===== src/rtl/reqwalker_multi_if.sv =====
// Wishbone pipelined slave bus for the LED request walker, plus the LED outputs.
interface reqwalker_multi_if #(
  parameter int NLEDS = 8
);
  logic              i_cyc;
  logic              i_stb;
  logic              i_we;
  logic [1:0]        i_addr;
  logic [31:0]       i_data;
  logic              o_stall;
  logic              o_ack;
  logic [31:0]       o_data;
  logic [NLEDS-1:0]  o_led;

  modport slave (
    input  i_cyc, i_stb, i_we, i_addr, i_data,
    output o_stall, o_ack, o_data, o_led
  );

  modport master (
    output i_cyc, i_stb, i_we, i_addr, i_data,
    input  o_stall, o_ack, o_data, o_led
  );
endinterface


===== src/rtl/reqwalker_multi.sv =====
// Wishbone slave that walks a single lit LED forward, in reverse or bouncing,
// with a step prescaler, repeat count, abort and completed-walk counter.
//   state  | meaning
//   S_IDLE | no walk in progress, o_led = 0, CTRL writes start a walk
//   S_WALK | LED walking; CTRL/PRE writes ignored, ABORT returns to idle
module reqwalker_multi #(
  parameter int          NLEDS            = 8,
  parameter int          PRESCALE_W       = 16,
  parameter int unsigned DEFAULT_PRESCALE = 0,
  parameter int          REPEAT_W         = 8
) (
  input  logic                i_clk,
  input  logic                i_reset_n,
  reqwalker_multi_if.slave    bus
);
  localparam int              PW   = (NLEDS > 2) ? $clog2(NLEDS) : 1;
  localparam logic [PW-1:0]   LAST = PW'(NLEDS - 1);
  localparam logic [NLEDS-1:0] ONE = NLEDS'(1);

  typedef enum logic {S_IDLE, S_WALK} state_t;

  state_t                state_q;
  logic [1:0]            mode_q;
  logic                  dir_q;
  logic [PW-1:0]         pos_q;
  logic [REPEAT_W-1:0]   rep_q;
  logic [PRESCALE_W-1:0] timer_q;
  logic [PRESCALE_W-1:0] pre_q;
  logic [31:0]           done_q;
  logic                  ack_q;
  logic [31:0]           data_q;
  logic [NLEDS-1:0]      led_q;

  logic                  req, wr, busy, is_rev, is_bnc, w_rev;
  logic                  pass_end;
  logic [PW-1:0]         pos_d, restart_pos;
  logic                  dir_d;
  logic [31:0]           rdata_d;
  logic                  unused_data;

  assign req         = bus.i_cyc & bus.i_stb;
  assign wr          = req & bus.i_we;
  assign busy        = (state_q == S_WALK);
  assign is_rev      = (mode_q == 2'd2);
  assign is_bnc      = (mode_q == 2'd1);
  assign w_rev       = (bus.i_data[1:0] == 2'd2);
  assign restart_pos = is_rev ? LAST : '0;
  assign unused_data = ^bus.i_data;

  // dir=1 always heads toward 0, which is where reverse and bounce passes end
  always_comb begin
    pass_end = 1'b0;
    pos_d    = pos_q;
    dir_d    = dir_q;
    if (dir_q) begin
      if (pos_q == '0) pass_end = 1'b1;
      else             pos_d = pos_q - 1'b1;
    end else if (pos_q == LAST) begin
      if (is_bnc) begin
        dir_d = 1'b1;
        pos_d = pos_q - 1'b1;
      end else begin
        pass_end = 1'b1;
      end
    end else begin
      pos_d = pos_q + 1'b1;
    end
  end

  always_comb begin
    rdata_d = '0;
    case (bus.i_addr)
      2'd0: begin
        rdata_d[31]    = busy;
        rdata_d[30]    = dir_q;
        rdata_d[25:24] = mode_q;
        rdata_d[23:16] = 8'(rep_q);
        rdata_d[7:0]   = 8'(pos_q);
      end
      2'd1:    rdata_d = 32'(pre_q);
      2'd2:    rdata_d = done_q;
      default: rdata_d = '0;
    endcase
  end

  always_ff @(posedge i_clk or negedge i_reset_n) begin
    if (!i_reset_n) begin
      state_q <= S_IDLE;
      mode_q  <= '0;
      dir_q   <= 1'b0;
      pos_q   <= '0;
      rep_q   <= '0;
      timer_q <= '0;
      pre_q   <= PRESCALE_W'(DEFAULT_PRESCALE);
      done_q  <= '0;
      ack_q   <= 1'b0;
      data_q  <= '0;
      led_q   <= '0;
    end else begin
      ack_q  <= req;
      data_q <= (req && !bus.i_we) ? rdata_d : '0;
      if (wr && bus.i_addr == 2'd1 && !busy) pre_q <= bus.i_data[PRESCALE_W-1:0];
      if (wr && bus.i_addr == 2'd3) begin
        state_q <= S_IDLE;
        led_q   <= '0;
      end else begin
        case (state_q)
          S_IDLE: begin
            if (wr && bus.i_addr == 2'd0) begin
              state_q <= S_WALK;
              mode_q  <= bus.i_data[1:0];
              rep_q   <= bus.i_data[8 +: REPEAT_W];
              dir_q   <= w_rev;
              pos_q   <= w_rev ? LAST : '0;
              led_q   <= ONE << (w_rev ? LAST : '0);
              timer_q <= pre_q;
            end
          end
          S_WALK: begin
            if (timer_q != '0) begin
              timer_q <= timer_q - 1'b1;
            end else begin
              timer_q <= pre_q;
              if (!pass_end) begin
                pos_q <= pos_d;
                dir_q <= dir_d;
                led_q <= ONE << pos_d;
              end else if (rep_q != '0) begin
                rep_q <= rep_q - 1'b1;
                pos_q <= restart_pos;
                dir_q <= is_rev;
                led_q <= ONE << restart_pos;
              end else begin
                state_q <= S_IDLE;
                led_q   <= '0;
                done_q  <= done_q + 1'b1;
              end
            end
          end
          default: state_q <= S_IDLE;
        endcase
      end
    end
  end

  assign bus.o_stall = 1'b0;
  assign bus.o_ack   = ack_q;
  assign bus.o_data  = data_q;
  assign bus.o_led   = led_q;
endmodule


===== src/flat_wrapper.sv =====
// flat-port wrapper written by rule: the top's interface ports become plain ports
module reqwalker_multi_flat 
#(
  parameter int          NLEDS            = 8,
  parameter int          PRESCALE_W       = 16,
  parameter int unsigned DEFAULT_PRESCALE = 0,
  parameter int          REPEAT_W         = 8
)
  (i_clk, i_reset_n, bus_i_cyc, bus_i_stb, bus_i_we, bus_i_addr, bus_i_data, bus_o_stall, bus_o_ack, bus_o_data, bus_o_led);
  reqwalker_multi_if #(.NLEDS(NLEDS)) bus_i ();
  input  logic i_clk;
  input  logic i_reset_n;
  input wire logic [$bits(bus_i.i_cyc)-1:0] bus_i_cyc;
  input wire logic [$bits(bus_i.i_stb)-1:0] bus_i_stb;
  input wire logic [$bits(bus_i.i_we)-1:0] bus_i_we;
  input wire logic [$bits(bus_i.i_addr)-1:0] bus_i_addr;
  input wire logic [$bits(bus_i.i_data)-1:0] bus_i_data;
  output wire logic [$bits(bus_i.o_stall)-1:0] bus_o_stall;
  output wire logic [$bits(bus_i.o_ack)-1:0] bus_o_ack;
  output wire logic [$bits(bus_i.o_data)-1:0] bus_o_data;
  output wire logic [$bits(bus_i.o_led)-1:0] bus_o_led;
  assign bus_i.i_cyc = bus_i_cyc;
  assign bus_i.i_stb = bus_i_stb;
  assign bus_i.i_we = bus_i_we;
  assign bus_i.i_addr = bus_i_addr;
  assign bus_i.i_data = bus_i_data;
  assign bus_o_stall = bus_i.o_stall;
  assign bus_o_ack = bus_i.o_ack;
  assign bus_o_data = bus_i.o_data;
  assign bus_o_led = bus_i.o_led;
  reqwalker_multi #(.NLEDS(NLEDS), .PRESCALE_W(PRESCALE_W), .DEFAULT_PRESCALE(DEFAULT_PRESCALE), .REPEAT_W(REPEAT_W)) u_core (.i_clk(i_clk), .i_reset_n(i_reset_n), .bus(bus_i));
endmodule

===== config.mk =====
export PLATFORM = ihp-sg13g2
export DESIGN_NAME = reqwalker_multi_flat
export DESIGN_NICKNAME = d
export VERILOG_FILES = /design/src/rtl/reqwalker_multi_if.sv /design/src/rtl/reqwalker_multi.sv /design/src/flat_wrapper.sv
export SDC_FILE = /design/constraint.sdc
export NUM_CORES = 1
export LEC_CHECK = 0
export BUFFER_PORTS_ARGS = -buffer_cell sg13g2_buf_2
export CORE_AREA = 18 18 155 172
export DETAILED_ROUTE_END_ITERATION = 7
export DIE_AREA = 0 0 173 190
export GPL_ROUTABILITY_DRIVEN = 0
export MAX_ROUTING_LAYER = Metal4
export PLACE_DENSITY = 0.85
export REMOVE_ABC_BUFFERS = 1
export SLEW_MARGIN = 20
export SYNTH_ARGS = -nofsm -noshare
export SYNTH_HDL_FRONTEND = slang
export SYNTH_SLANG_ARGS = --single-unit

===== constraint.sdc =====
create_clock -name i_clk -period 2.3 [get_ports i_clk]
set_input_delay 0.23 -clock i_clk [delete_from_list [all_inputs] [get_ports i_clk]]
set_output_delay 0.23 -clock i_clk [all_outputs]
set_load 0.02 [all_outputs]

==> results of run 1 <==
synthesized netlist by cell type (all sizes together):
library cell and number:
nand3 23, nor2b 6, xor2 10, nand3b 2, a22oi 32, or2 7
o21ai 45, or4 3, nand2b 9, tielo 1, nand2 29, xnor2 23
or3 4, a21o 2, nor4 17, and3 6, a21oi 40, mux2 27
nand4 24, inv 32, and2 21, a221oi 5, nor3 21, and4 11
buf 54, dfrbpq 120, nor2 69
flip-flops by register name, summed over array words and instances (netlist names):
signal and count:
u_core.rep_q 8, u_core.bus.o_led 8, u_core.bus.o_data 32, u_core.pre_q 16, u_core.timer_q 16, u_core.bus.o_ack 1
u_core.done_q 32, u_core.pos_q 3, u_core.mode_q 2, u_core.busy 1, u_core.dir_q 1
cells by family (layout without fill, tap and decap cells):
family | Yosys count | in the layout | synth area share
other | 1 | 1 | 0.000652
buffers and inverters | 86 | 218 | 0.0585
DFF | 120 | 120 | 0.528
AOI/OAI and AO/OA | 124 | 124 | 0.110
and+or+nand+nor | 252 | 252 | 0.215
muxes | 27 | 27 | 0.0440
xor gates and xnor gates | 33 | 33 | 0.0430
path summary, 6_finish.rpt:
check	start	to	slack (ns)	depth (start not counted)
setup reg to reg	u_core.done_q[4]	u_core.done_q[20]	0.42	8
min in group asynchronous	i_reset_n	u_core.done_q[23]	0.25	2
hold / removal	bus_i_data[3]	u_core.pre_q[3]	0.06	2
hold reg to reg	u_core.done_q[29]	u_core.done_q[29]	0.29	1
max in group asynchronous	i_reset_n	u_core.bus.o_data[6]	1.48	4
setup / recovery	u_core.done_q[4]	u_core.done_q[20]	0.42	8
layout make-up:
cell class	instances	area share
Clock buffer	49	0.113
Clock inverter	8	0.00328
Inverter	32	0.0131
Multi-Input combinational cell	436	0.347
Sequential cell	120	0.443
Tie cell	1	0.000547
Timing Repair Buffer	129	0.0795
per-layer routing:
metal   vias to the layer above  track usage  part of all wire
Metal1                     2605            -                 -
Metal2                     2457        0.257              0.51
Metal3                      275        0.133              0.41
Metal4                        0      0.00636             0.078
Metal5                        -            -                 0
per-stage QoR:
step,setup slack [ns],std cells
4_1_cts,0.432,775
3_3_place_gp,0.550,718
6_report,0.418,775
3_5_place_dp,0.471,718
5_1_grt,0.289,775
2_1_floorplan,0.0561,589
where the power goes:
group / switching [W] / total, W / internal, W
sequential: 0.000222 / 0.00348 / 0.00326
clock: 0.000814 / 0.00288 / 0.00207
combinational: 0.000535 / 0.000921 / 0.000386
==> results.yml, run 1 <==
layout:
  multi_input_area_um2: 4590
  utilization: 0.643
  final-seq-area_um2: 5880
  nets: 808
  layout_common_cells: "dfrbpq_1 (120), nor2_1 (69), buf_2 (65), buf_1 (64), o21ai_1 (45)"
  nFillCells: 951
  num_antenna_cells: 0
  layout-drive-gt1-share: 0.165
  area_growth_pct: 19.1
  layout_commonest_cell: "dfrbpq_1"
  design_area_um2: 13300
timing:
  fmax_mhz: 531
  fin_hold_ws_ns: 0.0582
  slew_viol_final: 0
  rsz0062_at_grt: "false"
  hold_viol: 0
  max_slew.worst_pin.slew_ns: 0.511
  finClkSkew_ns: 0.00964
  slew-limit-headroom: 0.796
  drv_fanout: 1
  finalCritPeriodShare: 0.818
  fin_tns_setup_ns: 0
  finalSetupViolCount: 0
  min_period_ns: 1.88
pwr:
  leakage_nw: 562
  vdd_drop_max_mv: 14.5
  power_per_cell_area_nw_per_um2: 549
  p_total_w: 0.00728
clocking:
  clock_tree.root_cell: "buf_8"
  tritoncts: "built"
  post-cts-setup-buffers: 0
  htreeDepth: 5
  hold_buffers: 0
  cts.clk_slew.worst_paths_ns: 0.02
  clkSinkCount: 120
  clock_path_buffers: 3
  cts-resized-gates: 0
  clk_latency_ns: 0.37
  cts_buffers: 49
yosys:
  ys_seq_area_frac: 0.528
  yosysTopAreaCellShare: 0.528
  yosys_warnings: 1
  syn_inst: 643
  avgSynthCellArea_um2: 17.3
  yosys.area.top_type: "dfrbpq_1"
  synthDistinctLibCells: 34
  synth_seq_cells: 120
  ys_top_cells_by_area: "dfrbpq_1 (53%), nor2_1 (4.5%), mux2_1 (4.4%)"
  syn_area_um2: 11100
floorplanning:
  io_pins: 81
  chipWidth_um: 173
  die_area_um2: 32900
  fp.dieH_um: 190
  core_um2: 20600
  initial_core_util: 0.540
  taps: 0
  row_count: 40
worst_setup_path:
  slowest_stage: "nor4_1"
  cp.arrival_ns: 2.11
  crit_family: "simple AND/OR/NAND/NOR gates"
  end_kind: "register"
  required_ns: 2.53
  worstPathCellList: "and4_1 > and2_1 > and4_1 > nand4_1 > buf_2 > buf_1 > nor4_1 > xor2_1"
  cp_max_fo: 8
  crit_buf_inv: 2
  slowest_delay_ns: 0.24
  crit_path_frequent_cell: "and4_1"
  crit_type: "reg -> reg"
  cp-start-kind: "register"
global_route:
  grt_pass1_wl_um: 36000
  grt_overflow: 0
  grt_max_degree: 17
  antenna_found_initial: 0
  grtUsageTotal: 0.132
  first_global_vias: 5274
worst_hold_path:
  hold_class: "in -> reg"
detailed_routing:
  antenna_left: 0
  drtPass1Iterations: 4
  wl_metal4_um: 1770
  avgRoutedWirePerCell_um: 29.1
  wl_metal3_um: 9240
  num_vias: 5337
  totalWireLength_um: 22600
  route.detailed.drc: 0
  vias_per_cell: 6.89
  wl_metal2_um: 11600
  drtIter0Drc: 523
place:
  dpl.hpwl_um: 16200
  place_area_um2: 11700
  port_buffers: 63
outcome:
  status: "finished with violations"
  violations: "max-fanout violations"
run:
  max-cap-violations: 0
Note: power is estimated with default switching activity, not from simulation.
==> run 2, diff against run 1 <==
clock period = 1.82 ns   (was 2.3 ns; I/O delays follow)
==> run 2 against run 1 <==
Net effect: the flow still finishes with violations (max-fanout violations); final area increased by 1.4%; clock power grew 26%; first-iteration DRC count down 9.0%; die area unchanged; combinational power increased by 34%; sequential share of layout area fell by 0.60 points; sequential power is 26% higher; register-to-register slack got worse by 0.30 ns.
==> results.yml, run 2 (synthesis results as in run 1) <==
outcome:
  status: "finished with violations"
  violations: "max-fanout violations"
pwr:
  leakage_nw: 558
  power_per_cell_area_nw_per_um2: 688
  p_sw_frac: 0.217
  power.share.combinational: 0.133
  clkPwrFrac: 0.392
  p_seq_frac: 0.475
  p_int_w: 0.00723
  vdd_drop_max_mv: 9.46
  p_sw_w: 0.00201
detailed_routing:
  drtPass1Iterations: 5
  num_vias: 5503
  totalWireLength_um: 23000
  avgRoutedWirePerCell_um: 29.0
  route.detailed.drc: 0
  vias_per_cell: 6.93
  antenna_left: 0
  drtIter0Drc: 476
layout:
  final_cells: 794
  nets: 827
  area_growth_pct: 20.7
  utilization: 0.652
  layout_commonest_cell: "dfrbpq_1"
  num_antenna_cells: 0
  layout-drive-gt1-share: 0.161
  layout_common_cells: "dfrbpq_1 (120), buf_1 (78), nor2_1 (69), buf_2 (65), o21ai_1 (45)"
  design_area_um2: 13400
place:
  dpl.hpwl_um: 17000
  post-place-cells: 732
  port_buffers: 63
  place_area_um2: 11800
clocking:
  cts_buffers: 49
  tritoncts: "built"
  htreeDepth: 5
  cts.clk_slew.worst_paths_ns: 0.02
  clock_path_buffers: 3
  clock_tree.root_cell: "buf_8"
  clk_latency_ns: 0.37
  clkSinkCount: 120
global_route:
  grt_overflow: 0
  grt_max_degree: 17
  grt_pass1_wl_um: 36400
  antenna_found_initial: 0
  grtUsageTotal: 0.133
  first_global_vias: 5376
worst_setup_path:
  crit_type: "reg -> reg"
  r2r_end: "u_core.rep_q[4]"
  reg2reg_slack_ns: 0.11
  required_ns: 2.03
  end_kind: "register"
  r2r-start: "u_core.timer_q[7]"
  cp-start-kind: "register"
  cp.arrival_ns: 1.91
  reg2reg_depth: 7
  cp_max_fo: 8
worst_hold_path:
  min_to: "u_core.pre_q[11]"
  holdPathStages: 2
  hold_class: "in -> reg"
  hp-start: "bus_i_data[11]"
floorplanning:
  chipWidth_um: 173
  die_area_um2: 32900
  taps: 0
  core_um2: 20600
  fp.dieH_um: 190
  row_count: 40
  initial_core_util: 0.540
  io_pins: 81
timing:
  drv_fanout: 1
  finalCritPeriodShare: 0.937
  max_slew.worst_pin.slew_ns: 0.530
  finClkSkew_ns: 0.00651
  slew_viol_final: 0
  slew-limit-headroom: 0.789
  min_period_ns: 1.71
  fmax_mhz: 586
  finalSetupViolCount: 0
  rsz0062_at_grt: "false"
  hold_viol: 0
run:
  max-cap-violations: 0
-- run 2: per-layer routing --
layer,up-vias,track usage,routed length (um)
Metal4,0,0.0111,1950
Metal5,-,-,0
Metal1,2647,-,-
Metal3,340,0.139,9520
Metal2,2516,0.246,11600
-- run 2: cell type report --
| type | instances | area, um2 |
|---|---|---|
| clock inverters | 8 | 43.5 |
| flip-flops and latches | 120 | 5880 |
| tie cells | 1 | 7.26 |
| inverters | 32 | 174 |
| multi-input cells | 436 | 4590 |
| fillers | 929 | 7170 |
| repair buffers | 148 | 1240 |
| clock buffers | 49 | 1500 |
-- run 2: worst max-delay path: stages (launching register included) --
cell,delay (ns)
dfrbpq_1,0.22
nor4_1,0.22
nand3_1,0.17
nor4_2,0.15
buf_1,0.22
and2_1,0.24
nand3b_1,0.13
a221oi_1,0.19
-- run 2: through the flow --
step                      setup slack (ns)  power, W  TNS (ns)  hold slack [ns]
after floorplan                     -0.424   0.00512     -8.59            0.261
after global placement               0.168   0.00551         0            0.271
final                                0.115   0.00924         0           0.0243
after detailed placement            0.0915   0.00559         0            0.289
after global routing               0.00873   0.00958         0          0.00671
after CTS                           0.0882   0.00922         0          0.00193
-- run 2: what timing repair did --
item | in CTS | in global routing
setup endpoints to repair | 0 | 5
hold buffers | 4 | 1
hold endpoints to repair | 4 | 1
gates resized for setup | 0 | 1
setup buffers | 0 | 0
-- run 2: worst max-delay path by stage --
| stage | start | endpoint | slack, ns | cells after the start |
|---|---|---|---|---|
| floorplan | u_core.timer_q[7] | u_core.done_q[20] | -0.42 | 6 |
| global placement | u_core.done_q[4] | u_core.done_q[24] | 0.17 | 8 |
| detailed placement | bus_i_addr[0] | u_core.rep_q[4] | 0.09 | 7 |
| CTS | u_core.done_q[3] | u_core.done_q[23] | 0.09 | 8 |
| global route | u_core.done_q[3] | u_core.done_q[24] | 0.009 | 8 |
| finish | u_core.timer_q[7] | u_core.rep_q[4] | 0.11 | 7 |
-- run 2: power by group through the flow --
stage                     Combinational [W]  Sequential (W)  Clock [W]
after CTS                           0.00120         0.00438    0.00363
after global routing                0.00135         0.00443    0.00379
after detailed placement            0.00118         0.00441          0
final                               0.00123         0.00439    0.00363
after floorplan                    0.000709         0.00442          0
after global placement              0.00112         0.00439          0
==> run 3, diff against run 2 <==
CORE_AREA = 18 18 159 176   (was 18 18 155 172)
DIE_AREA = 0 0 177 194   (was 0 0 173 190)
clock period = 1.5 ns   (was 1.82 ns; I/O delays follow)
==> run 3 against run 2 <==
Net effect: the run ends with max-fanout violations, negative setup slack unresolved; flip-flop and latch count unchanged; sequential share of layout area decreased by 3.2 points; global-route usage is 0.61 points higher; via count rose by 7.1%; wire length increased by 13%; register-to-register slack worse by 0.14 ns; die area rose by 4.5%; critical endpoint is now u_core.done_q[6].
==> results.yml, run 3 (synthesis results as in run 1) <==
outcome:
  status: "finished with violations"
  violations: "max-fanout violations, negative setup slack"
worst_hold_path:
  hold_class: "in -> async"
timing:
  drv_fanout: 1
  min_period_ns: 1.53
  slew-limit-headroom: 0.816
  rsz0062_at_grt: "true"
  slew_viol_final: 0
  max_slew.worst_pin.slew_ns: 0.463
  finClkSkew_ns: 0.00687
  fin_hold_ws_ns: 0.0528
  layout_setup_ws_ns: -0.0292
  finalCritPeriodShare: 1.02
  fmax_mhz: 654
  fin_tns_setup_ns: -0.125
  finalSetupViolCount: 13
  hold_viol: 0
run:
  max-cap-violations: 0
detailed_routing:
  drtIter0Drc: 448
  avgRoutedWirePerCell_um: 29.6
  totalWireLength_um: 25900
  wl_metal3_um: 10300
  wl_metal4_um: 2260
  num_vias: 5896
  drtPass1Iterations: 5
  vias_per_cell: 6.72
  route.detailed.drc: 0
  wl_metal2_um: 13400
  antenna_left: 0
layout:
  num_antenna_cells: 0
  area_growth_pct: 30.4
  nets: 910
  final-seq-area_um2: 5880
  layout-drive-gt1-share: 0.205
  multi_input_area_um2: 4720
  layout_common_cells: "buf_1 (119), dfrbpq_1 (117), buf_2 (80), nor2_1 (67), o21ai_1 (45)"
  layout_commonest_cell: "buf_1"
  design_area_um2: 14500
  nFillCells: 930
floorplanning:
  core_um2: 21800
  initial_core_util: 0.511
  die_area_um2: 34300
  io_pins: 81
  fp.dieH_um: 194
  row_count: 41
  taps: 0
  chipWidth_um: 177
worst_setup_path:
  cp_max_fo: 5
  setup.worst_path.end: "u_core.done_q[6]"
  slowest_stage: "dfrbpq_2"
  required_ns: 1.74
  startpoint: "u_core.timer_q[4]"
  reg2reg_depth: 8
  slowest_delay_ns: 0.19
  crit_type: "reg -> reg"
  worstPathCellList: "nor4_2 > nand3_1 > nor4_2 > buf_4 > and3_2 > buf_8 > nand4_1 > xnor2_1"
  reg2reg_slack_ns: -0.03
  end_kind: "register"
  r2r_end: "u_core.done_q[6]"
  r2r-start: "u_core.timer_q[4]"
  cp-start-kind: "register"
  crit_path_frequent_cell: "nor4_2"
  cp.arrival_ns: 1.77
pwr:
  leakage_nw: 590
  vdd_drop_max_mv: 20.7
  power_per_cell_area_nw_per_um2: 790
  p_total_w: 0.0115
clocking:
  cts.clk_slew.worst_paths_ns: 0.02
  clkSinkCount: 120
  clk_latency_ns: 0.37
  cts_buffers: 49
  htreeDepth: 5
  tritoncts: "built"
  clock_tree.root_cell: "buf_8"
  clock_path_buffers: 3
global_route:
  first_global_vias: 5729
  grt_pass1_wl_um: 39500
  grt_max_degree: 17
  grtUsageTotal: 0.139
  grt_overflow: 0
  antenna_found_initial: 0
place:
  dpl.hpwl_um: 17600
  dp_slack_ns: -0.0563
  port_buffers: 63
  place_area_um2: 12200
==> run 3: final cells by class <==
type / instances / share of cell area
clock buffer: 49 / 0.104
clock inverter: 8 / 0.00300
inverter: 32 / 0.0120
multi-input combinational: 436 / 0.325
sequential: 120 / 0.405
tie: 1 / 0.000500
timing repair buffer: 231 / 0.151
==> run 3: how the worst min path moves through the flow <==
| stage | endpoint | depth (start not counted) |
|---|---|---|
| CTS | u_core.pre_q[12] | 2 |
| global placement | u_core.done_q[31] | 1 |
| detailed placement | u_core.done_q[31] | 1 |
| finish | u_core.pre_q[10] | 1 |
| floorplan | u_core.bus.o_ack | 0 |
| global route | u_core.pre_q[10] | 1 |
==> run 3: power breakdown <==
| group | total [W] | switching, W | internal (W) |
|---|---|---|---|
| clock | 0.00443 | 0.00126 | 0.00317 |
| combinational | 0.00181 | 0.00108 | 0.000733 |
| sequential | 0.00524 | 0.000239 | 0.00500 |
==> run 3: what timing repair did <==
item                                   4_1_cts  5_1_grt
endpoints found under the hold margin       17        1
hold buffers                                17        1
setup endpoints to repair                   21       63
setup buffers                                5       19
gates resized for setup                     17       29
pin swaps                                   12       32
==> run 3: worst max-delay path, delay by kind of cell, from the launching register on <==
kind                      cells  cell delay, ns
DFF                           1            0.19
xor gates and xnor gates      1            0.12
and+or+nand+nor               5            0.84
buffers and inverters         2            0.27
==> run 3: per-stage QoR <==
| step | cells | util |
|---|---|---|
| 2_1_floorplan | 589 | - |
| 3_3_place_gp | 778 | 0.560 |
| 3_5_place_dp | 778 | 0.560 |
| 4_1_cts | 857 | 0.650 |
| 5_1_grt | 877 | 0.666 |
| 6_report | 877 | 0.666 |
==> run 3: metal layers <==
| metal | vias to the layer above | part of all wire | global-route usage |
|---|---|---|---|
| Metal1 | 2827 | - | - |
| Metal2 | 2728 | 0.52 | 0.273 |
| Metal3 | 341 | 0.40 | 0.139 |
| Metal4 | 0 | 0.087 | 0.00548 |
| Metal5 | - | 0 | - |
